--- src/rtl/cpu_ctrl_pkg.sv ---
// Shared control-path definitions for the sequencer and the PC block.
// Holds the sequencer state encoding and the exit address constant.
// No logic; types and constants only.
package cpu_ctrl_pkg;

  typedef enum logic [1:0] {
    FETCH = 2'd0,
    EXEC  = 2'd1,
    WAIT  = 2'd2,
    HALT  = 2'd3
  } seq_state_t;

  // Address at which the PC block raises finish.
  localparam logic [31:0] EXIT_ADDR = 32'h0;

endpackage

--- src/rtl/sat_counter.sv ---
// Saturating up-counter with enable and synchronous clear.
// Count updates one cycle after en/clr; clear has priority over enable.
// No backpressure; holds at all-ones instead of wrapping.
module sat_counter #(
  parameter int unsigned W = 32
) (
  input  logic         clk,
  input  logic         reset,
  input  logic         en,
  input  logic         clr,
  output logic [W-1:0] count
);

  // Count up when enabled, stick at all-ones, clear on request.
  always_ff @(posedge clk or posedge reset) begin
    if (reset) begin
      count <= '0;
    end else if (clr) begin
      count <= '0;
    end else if (en && (count != '1)) begin
      count <= count + 1'b1;
    end
  end

endmodule

--- src/rtl/exec_sequencer.sv ---
// FETCH/EXEC sequencer: stretches phases on memory/muldiv stalls, emits commit.
// Strobes are combinational from state and inputs; bus_error/cycle_count registered.
// Stalls hold the current phase; optional timeout halts the core with bus_error.
module exec_sequencer
  import cpu_ctrl_pkg::*;
#(
  parameter int unsigned WAIT_LIMIT = 0
) (
  input  logic        clk,
  input  logic        reset,
  input  logic        finish,
  input  logic        imem_wait,
  input  logic        dmem_read,
  input  logic        dmem_write,
  input  logic        dmem_wait,
  input  logic        muldiv_busy,
  input  logic        ctrl_reg_write,
  output logic        imem_read,
  output logic        ir_load,
  output logic        dmem_en,
  output logic        commit,
  output logic        reg_write_en,
  output logic        active,
  output logic        bus_error,
  output logic [31:0] cycle_count
);

  seq_state_t  state;
  seq_state_t  state_nxt;
  logic        dmem_any;
  logic        stall_cond;
  logic        stall_cycle;
  logic        timeout;
  logic        imem_read_c;
  logic        ir_load_c;
  logic        dmem_en_c;
  logic        commit_c;
  logic        bus_error_q;
  logic [31:0] wait_cnt;

  assign dmem_any   = dmem_read | dmem_write;
  assign stall_cond = (dmem_any & dmem_wait) | muldiv_busy;

  // A stall cycle is a FETCH held by imem_wait (finish takes precedence) or a WAIT that persists.
  assign stall_cycle = ((state == FETCH) && !finish && imem_wait) ||
                       ((state == WAIT) && stall_cond);

  // Timeout fires on the stall cycle that would push the run past the limit.
  assign timeout = (WAIT_LIMIT != 0) && stall_cycle && (wait_cnt == 32'(WAIT_LIMIT));

  // Next-state and strobe decode from the current state and inputs.
  always_comb begin
    state_nxt   = state;
    imem_read_c = 1'b0;
    ir_load_c   = 1'b0;
    dmem_en_c   = 1'b0;
    commit_c    = 1'b0;
    case (state)
      FETCH: begin
        if (finish) begin
          state_nxt = HALT;
        end else begin
          imem_read_c = 1'b1;
          if (!imem_wait) begin
            ir_load_c = 1'b1;
            state_nxt = EXEC;
          end
        end
      end
      EXEC, WAIT: begin
        dmem_en_c = dmem_any;
        if (stall_cond) begin
          state_nxt = WAIT;
        end else begin
          commit_c  = 1'b1;
          state_nxt = FETCH;
        end
      end
      default: state_nxt = HALT;
    endcase
    if (timeout) begin
      state_nxt = HALT;
    end
  end

  // State register and sticky bus error flag.
  always_ff @(posedge clk or posedge reset) begin
    if (reset) begin
      state       <= FETCH;
      bus_error_q <= 1'b0;
    end else begin
      state <= state_nxt;
      if (timeout) begin
        bus_error_q <= 1'b1;
      end
    end
  end

  // While reset is high every output is forced low.
  assign imem_read    = imem_read_c & ~reset;
  assign ir_load      = ir_load_c & ~reset;
  assign dmem_en      = dmem_en_c & ~reset;
  assign commit       = commit_c & ~reset;
  assign reg_write_en = commit_c & ctrl_reg_write & ~reset;
  assign active       = (state != HALT) & ~reset;
  assign bus_error    = bus_error_q & ~reset;

  sat_counter #(.W(32)) u_wait_cnt (
    .clk   (clk),
    .reset (reset),
    .en    (stall_cycle),
    .clr   (~stall_cycle),
    .count (wait_cnt)
  );

  sat_counter #(.W(32)) u_cycle_cnt (
    .clk   (clk),
    .reset (reset),
    .en    (active),
    .clr   (1'b0),
    .count (cycle_count)
  );

endmodule

--- config.mk ---
export PLATFORM = asap7
export DESIGN_NAME = exec_sequencer
export DESIGN_NICKNAME = d
export VERILOG_FILES = /design/src/rtl/cpu_ctrl_pkg.sv /design/src/rtl/sat_counter.sv /design/src/rtl/exec_sequencer.sv
export SDC_FILE = /design/constraint.sdc
export NUM_CORES = 1
export LEC_CHECK = 0
export BUFFER_PORTS_ARGS = -buffer_cell BUFx4_ASAP7_75t_R
export CAP_MARGIN = 20
export CORE_MARGIN = 1
export CORE_UTILIZATION = 40
export CORNER = BC
export CTS_CLUSTER_DIAMETER = 15
export DETAILED_ROUTE_END_ITERATION = 12
export SYNTH_ARGS = -nofsm -noshare
export SYNTH_HDL_FRONTEND = slang
export SYNTH_SLANG_ARGS = --single-unit
--- constraint.sdc ---
# times in ps, capacitances in fF
create_clock -name clk -period 274 [get_ports clk]
set_clock_uncertainty 15 [all_clocks]
set_input_delay 41.1 -clock clk [delete_from_list [all_inputs] [get_ports clk]]
set_output_delay 41.1 -clock clk [all_outputs]
set_load 1 [all_outputs]
==> results of run 1 <==
worst reg2reg max path, delay by kind of cell, from the launching register on:
kind | cells | stage delay, ps
AND/OR/NAND/NOR | 6 | 181
flip-flops | 1 | 51
kinds of logic (layout without fill, tap and decap cells):
kind of cell,Yosys count,in the layout,synth area share
other,2,35,0.00339
xor gates and xnor gates,26,26,0.162
and+or+nand+nor,61,61,0.222
buffers and inverters,40,102,0.0700
DFF,34,34,0.499
AOI/OAI and AO/OA,10,10,0.0435
report_power, final:
part / internal, mW / switching (mW)
logic: 0.168 / 0.109
clock network: 0.0700 / 0.0606
registers: 0.221 / 0.0333
final cells by class:
class                      instances  area (µm²)
clock buffer                       8       0.846
timing repair buffer              56        5.57
tie                               35        1.53
inverter                          38        1.66
sequential                        34        12.9
fill                             398        27.4
tap                               58        1.69
multi-input combinational         97        11.0
layer usage:
metal  share of wire  vias to the layer above  track usage
M1                 -                      699            -
M2              0.39                      970        0.123
M3              0.48                       70        0.116
M4             0.083                       34       0.0310
M5             0.044                        0       0.0213
M6                 0                        0            0
M7                 0                        -            0
state kept, by name, summed over array words and instances, names as in the netlist:
| name | count |
|---|---|
| state | 2 |
| u_cycle_cnt.count | 32 |
path summary, 6_finish.rpt:
kind	from	endpoint	slack, ps
setup reg to reg	u_cycle_cnt.count[10]	u_cycle_cnt.count[31]	14
min in group asynchronous	reset	u_cycle_cnt.count[29]	26
hold reg to reg	u_cycle_cnt.count[31]	u_cycle_cnt.count[31]	25
setup / recovery	u_cycle_cnt.count[10]	u_cycle_cnt.count[31]	14
hold / removal	finish	state[1]	8
max in group asynchronous	reset	u_cycle_cnt.count[15]	198
placed cells by master (no fill, tap or decap):
| cell | count |
|---|---|
| OR5x1 | 6 |
| AOI21x1 | 1 |
| DFFASRHQNx1 | 34 |
| OR4x1 | 9 |
| OR2x2 | 8 |
| NAND2x1 | 2 |
| BUFx2 | 6 |
| XNOR2x1 | 1 |
| INVx1 | 38 |
| BUFx4 | 46 |
| OAI21x1 | 6 |
| BUFx3 | 10 |
| AND2x2 | 6 |
| AND4x1 | 1 |
| XNOR2x2 | 25 |
| AND3x1 | 1 |
| TIELOx1 | 1 |
| BUFx12 | 1 |
| OR3x1 | 22 |
| TIEHIx1 | 34 |
| BUFx8 | 1 |
| OA21x2 | 3 |
| NOR2x1 | 5 |
| NOR3x1 | 1 |
cells in the mapped netlist:
master,instances,area (µm²)
AND4x1,1,0.102
OR5x1,6,0.700
OR4x1,9,0.919
NOR3x1,1,0.160
OR2x2,8,0.700
INVx1,38,1.66
AND3x1,1,0.0875
TIEHIx1,1,0.0437
NOR2x1,5,0.437
NAND2x1,2,0.175
AOI21x1,1,0.117
BUFx2,2,0.146
AND2x2,6,0.525
OR3x1,22,1.92
OA21x2,3,0.306
XNOR2x2,25,4.01
DFFASRHQNx1,34,12.9
TIELOx1,1,0.0437
XNOR2x1,1,0.175
OAI21x1,6,0.700
through the flow:
stage / power [mW] / area [µm²]
after global routing: 0.687 / 35.2
final: 0.663 / 35.2
after floorplan: 0.433 / 27.3
after detailed placement: 0.540 / 34.4
after CTS: 0.669 / 35.2
after global placement: 0.539 / 34.4
==> metrics.yaml, run 1 <==
outcome: "finished, final reports clean"
place_hpwl_um: 366
syn_area_um2: 25.8
cts.htree.levels: 2
powerDensity_nw_per_um2: 18800
wl_per_cell_um: 1.40
worst-r2r-cell-count: 6
critical_path_arrival_ps: 269
fin_crit_sh: 0.948
wl_m2_um: 177
layoutNonFillerInstCount: 326
die_area_um2: 101
num_antenna_cells: 0
initial_core_util: 0.413
firstDrtPassIters: 2
ir_drop_mv: 3.51
critical_path.startpoint_type: "register"
worst_setup_path_end_kind: "register"
critPathRequiredTime_ps: 283
tns_ps: 0
grt-ovfl-total: 0
io_buffers: 46
holdPathStages: 2
place.gp.congestion: 0.511
ys_warn_count: 1
viasPerCell: 5.44
grt_pass1_vias: 1745
syn2layout_area_growth_pct: 36.4
drt-total-wl_um: 456
cts_setup_buffers: 0
place_ws_ps: 18.1
ys_seq_elements: 34
clockBufferDepth: 2
clock_latency_ps: 38
dp_cells: 318
wl_m4_um: 38
cpMostUsedCell: "OR5x1"
cts_root_buf: "BUFx2"
p_leak_nw: 18.8
cts.sinks: 34
ios: 48
critPathBufInv: 0
first_iter_violations: 27
m3_length_um: 219
synth_cell_types: 20
layout.nets: 276
worstPathCellList: "OR3x1, OR5x1, OR4x1, OR5x1, OR5x1, NAND2x1"
ys_seq_area_frac: 0.499
synthCells: 173
clk_pin_slew_ps: 22
post_cts_resized: 0
vias: 1773
slew_viol_final: 0
report.final.hold_viol_count: 0
cp.depth: 6
drc: 0
max-slew-margin-rel: 0.766
hp-class: "in -> reg"
drive_gt1_frac: 0.396
finalSetupViolCount: 0
crit_family: "simple AND/OR/NAND/NOR gates"
grt_max_degree: 35
die-width_um: 10.0
fin_crit_ps: 260
grt_pass1_wl_um: 764
cts_tree: "done"
drtAntennaViolNets: 0
cpPeakStageDelay_ps: 51
crit_type: "reg -> reg"
fin_util: 0.563
avgSynthCellArea_um2: 0.149
die_h_um: 10.0
row_count: 29
core-area_um2: 62.6
crit_fanout: 4
grtUsageTotal: 0.0592
cap_violations: 0
numCtsBuffers: 5
worstMarginPinSlew_ps: 75.0
rsz0062_at_grt: "no"
fin_ws_ps: 14.2
fmax_ghz: 3.85
postCtsHoldBufs: 0
timing.hold.ws_ps: 7.53
crit_path_top_delay_cell: "DFFASRHQNx1"
Note: power is estimated with default switching activity, not from simulation.
==> run 2: changes to the inputs <==
- REMOVE_ABC_BUFFERS: default -> 1
==> metrics.yaml, run 2 (synthesis gave the netlist of run 1 again) <==
drc: 0  # unchanged
postCtsHoldBufs: 0  # unchanged
cts_root_buf: "BUFx2"
grt_pass1_vias: 1775  # +1.7%
num_antenna_cells: 0  # unchanged
drt-total-wl_um: 461  # +1.1%
nFillCells: 396  # -0.50%
place_ws_ps: 18.5  # +0.378 ps
layout.nets: 277  # +0.36%
fin_crit_ps: 257  # -2.35 ps
initial_core_util: 0.413  # unchanged
firstDrtPassIters: 3  # +1
largest_reg_flops: 32  # unchanged
clk_pin_slew_ps: 22  # about the same
fin_ws_ps: 16.5  # +2.35 ps
ir_drop_mv: 3.11  # -12%
syn2layout_area_growth_pct: 35.5
slew_viol_final: 0  # unchanged
most-common-layout-cells: "46 x BUFx4, 38 x INVx1, 34 x DFFASRHQNx1, 34 x TIEHIx1, 25 x XNOR2x2"
worstMarginPinSlew_ps: 90.3  # +15.2 ps
grt_pass1_wl_um: 772  # +1.0%
critPathRequiredTime_ps: 283  # about the same
die_area_um2: 101  # unchanged
clock_latency_ps: 37  # about the same
cts.htree.levels: 2  # unchanged
first_iter_violations: 24  # -11%
critPathBufInv: 0  # unchanged
critical_path_arrival_ps: 267  # -2 ps
powerDensity_nw_per_um2: 17900  # -5.1%
drtAntennaViolNets: 0  # unchanged
rsz0062_at_grt: "no"
hp-class: "in -> reg"
cts_setup_buffers: 0  # unchanged
drive_gt1_frac: 0.396  # unchanged
tns_ps: 0  # unchanged
critical_path.startpoint_type: "register"
crit_type: "reg -> reg"
largest-register: "u_cycle_cnt.count"
grt-ovfl-total: 0  # unchanged
max-slew-margin-rel: 0.718  # -0.0476
ios: 48  # unchanged
vias: 1828  # +3.1%
p_leak_nw: 18.6  # -1.4%
io_buffers: 46  # unchanged
p_comb_frac: 0.446  # +0.027
seq_power_share: 0.407  # +0.023
outcome: "finished, final reports clean"
cap_violations: 0  # unchanged
cts.sinks: 34  # unchanged
place.gp.congestion: 0.522  # +2.1%
net-switching-power_mw: 0.201  # -1.2%
report.final.hold_viol_count: 0  # unchanged
timing.hold.ws_ps: 7.33  # -0.200 ps
wl_per_cell_um: 1.41  # +1.1%
fmax_ghz: 3.88  # +0.91%
post_cts_resized: 0  # unchanged
crit_fanout: 4  # unchanged
core-area_um2: 62.6  # unchanged
crit_family: "simple AND/OR/NAND/NOR gates"
final_common_cell: "BUFx4"
fin_crit_sh: 0.940  # -0.00856
reg.largest.list: "u_cycle_cnt.count: 32 flops, state: 2 flops"
clockBufferDepth: 2  # unchanged
switching_share: 0.322  # +0.0147
die_h_um: 10.0  # unchanged
finalSetupViolCount: 0  # unchanged
place_hpwl_um: 370  # +1.1%
regToRegSetupSlack_ps: 17  # +2 ps
viasPerCell: 5.61  # +3.1%
grtUsageTotal: 0.0607  # +0.00148
crit_path_top_delay_cell: "DFFASRHQNx1"
worst_setup_path_end_kind: "register"
die-width_um: 10.0  # unchanged
numCtsBuffers: 5  # unchanged
cts_tree: "done"
worstPathCellList: "OR3x1, OR5x1, OR4x1, OR5x1, OR5x1, NAND2x1"
row_count: 29  # unchanged
grt_max_degree: 35  # unchanged
cpMostUsedCell: "OR5x1"
p_int_mw: 0.424  # -7.7%
pwr-share-clk: 0.147  # -0.050
cpPeakStageDelay_ps: 51  # about the same
run 2: per-stage QoR:
step | power, mW | util | std cells | instance area, µm²
after global placement | 0.539 | 0.551 | 319 | 34.5
after floorplan | 0.431 | - | 204 | 27.1
after detailed placement | 0.540 | 0.551 | 319 | 34.5
final | 0.624 | 0.559 | 326 | 35.0
after CTS | 0.630 | 0.559 | 326 | 35.0
after global routing | 0.649 | 0.559 | 326 | 35.0
run 2: power by group through the flow:
stage          logic, mW  registers [mW]  clock network, mW
2_1_floorplan      0.166           0.265                  0
3_3_place_gp       0.280           0.259                  0
3_5_place_dp       0.281           0.260                  0
4_1_cts            0.282           0.254             0.0937
5_1_grt            0.293           0.257             0.0996
6_report           0.279           0.254             0.0918
run 2: worst paths after layout:
kind,startpoint,cells past startpoint,to
setup reg to reg,u_cycle_cnt.count[10],6,u_cycle_cnt.count[31]
min in group asynchronous,reset,3,u_cycle_cnt.count[30]
hold / removal,finish,2,state[1]
hold reg to reg,u_cycle_cnt.count[31],1,u_cycle_cnt.count[31]
setup / recovery,u_cycle_cnt.count[10],6,u_cycle_cnt.count[31]
max in group asynchronous,reset,3,u_cycle_cnt.count[19]
run 2: layer usage:
metal | routed length, µm | GRT usage | vias to the layer above
M7 | 0 | 0 | -
M6 | 0 | 0 | 0
M5 | 26 | 0.0328 | 0
M4 | 40 | 0.0237 | 41
M3 | 217 | 0.113 | 99
M2 | 176 | 0.130 | 988
M1 | - | - | 700
run 2: final cells by class:
cell class | count | area, µm² | area share
sequential | 34 | 12.9 | 0.368
multi-input combinational | 97 | 11.0 | 0.316
timing repair buffer | 57 | 5.66 | 0.162
tap | 58 | 1.69 | 0.0484
inverter | 38 | 1.66 | 0.0475
tie | 35 | 1.53 | 0.0438
clock buffer | 7 | 0.510 | 0.0146
run 2: worst register-to-register path, delay by kind of cell, from the launching register on:
family	cells	stage delay (ps)
flip-flops	1	51
AND/OR/NAND/NOR	6	180
==> run 3: changes to the inputs <==
- CELL_PAD_IN_SITES_DETAIL_PLACEMENT: default -> 1
- CELL_PAD_IN_SITES_GLOBAL_PLACEMENT: default -> 2
- CORE_UTILIZATION: 40 -> 36
- PLACE_DENSITY_LB_ADDON: default -> 0.1
==> metrics.yaml, run 3 (synthesis gave the netlist of run 1 again) <==
most-common-layout-cells: "46 x BUFx4, 38 x INVx1, 34 x DFFASRHQNx1, 34 x TIEHIx1, 25 x XNOR2x2"
row_count: 31  # +6.9%
die_area_um2: 110  # +8.9%
firstDrtPassIters: 3  # unchanged
place_ws_ps: 13.7  # -4.75 ps
numCtsBuffers: 5  # unchanged
grt_pass1_vias: 1801  # +1.5%
drt-total-wl_um: 490  # +6.3%
critPathRequiredTime_ps: 282  # about the same
worst-r2r-cell-count: 6  # unchanged
cts.sinks: 34  # unchanged
initial_core_util: 0.366  # -0.0464
crit_fanout: 4  # unchanged
drtAntennaViolNets: 0  # unchanged
fin_ws_ps: 10.1  # -6.41 ps
p_leak_nw: 18.5  # -0.23%
crit_path_top_delay_cell: "DFFASRHQNx1"
grtUsageTotal: 0.0581  # -0.00260
syn2layout_area_growth_pct: 36.2
crit_type: "reg -> reg"
critical_path_arrival_ps: 272  # +5 ps
die-width_um: 10.5  # +4.3%
cp.depth: 6  # unchanged
slew_viol_final: 0  # unchanged
core-area_um2: 70.5  # +13%
worstMarginPinSlew_ps: 75.5  # -14.7 ps
cpPeakStageDelay_ps: 48  # -3 ps
cts_tree: "done"
finalSetupViolCount: 0  # unchanged
post_cts_resized: 0  # unchanged
fin_crit_ps: 264  # +6.41 ps
clockBufferDepth: 2  # unchanged
critical_path.startpoint_type: "register"
drc: 0  # unchanged
powerDensity_nw_per_um2: 18100  # +1.5%
wl_per_cell_um: 1.48  # +4.7%
critPathBufInv: 0  # unchanged
cts_setup_buffers: 0  # unchanged
grt-ovfl-total: 0  # unchanged
ir_drop_mv: 3.46  # +11%
reg.largest.list: "u_cycle_cnt.count: 32 flops, state: 2 flops"
largest_reg_flops: 32  # unchanged
fin_util: 0.499  # -0.0602
cpMostUsedCell: "OR5x1"
postCtsHoldBufs: 0  # unchanged
place.gp.congestion: 0.518  # -0.86%
die_h_um: 10.5  # +4.3%
cap_violations: 0  # unchanged
clk_pin_slew_ps: 22  # about the same
viasPerCell: 5.46  # -2.7%
report.final.hold_viol_count: 0  # unchanged
fmax_ghz: 3.79  # -2.4%
vias: 1806  # -1.2%
fin_crit_sh: 0.963  # +0.0234
cts.htree.levels: 2  # unchanged
crit_family: "simple AND/OR/NAND/NOR gates"
ios: 48  # unchanged
drive_gt1_frac: 0.398  # +0.00225
cts_root_buf: "BUFx2"
worst_setup_path_end_kind: "register"
largest-register: "u_cycle_cnt.count"
outcome: "finished, final reports clean"
max-slew-margin-rel: 0.764  # +0.0460
power_mw: 0.637  # +2.1%
layout.nets: 277  # unchanged
num_antenna_cells: 0  # unchanged
hp-class: "in -> reg"
clock_latency_ps: 38  # about the same
io_buffers: 46  # unchanged
grt_max_degree: 35  # unchanged
holdPathStages: 2  # unchanged
tns_ps: 0  # unchanged
grt_pass1_wl_um: 829  # +7.4%
place_hpwl_um: 397  # +7.2%
rsz0062_at_grt: "no"
final_common_cell: "BUFx4"
first_iter_violations: 22  # -8.3%
worstPathCellList: "OR3x1, OR5x1, OR4x1, OR5x1, OR5x1, NAND2x1"
## run 3: cell types whose count changed in the layout (fill, tap and decap cells not counted)
cell,previous run,this run
INVx3,0,1
## run 3: per-stage QoR
step | hold WS [ps] | area (µm²) | cells
detailed placement | 25.3 | 34.6 | 323
floorplan | 23.0 | 27.1 | 204
CTS | 6.15 | 35.2 | 331
global placement | 25.1 | 34.6 | 323
finish | 6.98 | 35.2 | 331
global route | 4.26 | 35.2 | 331
## run 3: power by group
group	switching (mW)	internal [mW]	leakage (nW)
sequential	0.0312	0.221	4.08
clock	0.0620	0.0358	0.353
combinational	0.114	0.173	14.1
## run 3: routing by layer
| layer | vias up | global-route usage | routed length (µm) |
|---|---|---|---|
| M7 | - | 0 | 0 |
| M4 | 32 | 0.0235 | 26 |
| M2 | 1005 | 0.124 | 200 |
| M6 | 0 | 0 | 0 |
| M5 | 0 | 0.0218 | 22 |
| M3 | 68 | 0.115 | 240 |
| M1 | 701 | - | - |
## run 3: path summary, 6_finish.rpt
kind	startpoint	to	slack (ps)
max reg2reg	u_cycle_cnt.count[11]	u_cycle_cnt.count[31]	10
max	u_cycle_cnt.count[11]	u_cycle_cnt.count[31]	10
min	finish	state[1]	7
min in group asynchronous	reset	u_cycle_cnt.count[26]	26
min reg2reg	u_cycle_cnt.count[31]	u_cycle_cnt.count[31]	26
max in group asynchronous	reset	u_cycle_cnt.count[8]	197
## run 3: layout make-up
cell class                 instances  area (µm²)
clock buffer                       7       0.510
clock inverter                     1      0.0729
fill                             497        35.3
inverter                          38        1.66
multi-input combinational         97        11.0
sequential                        34        12.9
tap                               62        1.81
tie                               35        1.53
timing repair buffer              57        5.66
## run 3: worst register-to-register path: stages, from the launching register on
cell and delay (ps):
DFFASRHQNx1 48, OR3x1 27, OR5x1 43, OR4x1 28, OR5x1 43, OR5x1 37
NAND2x1 9
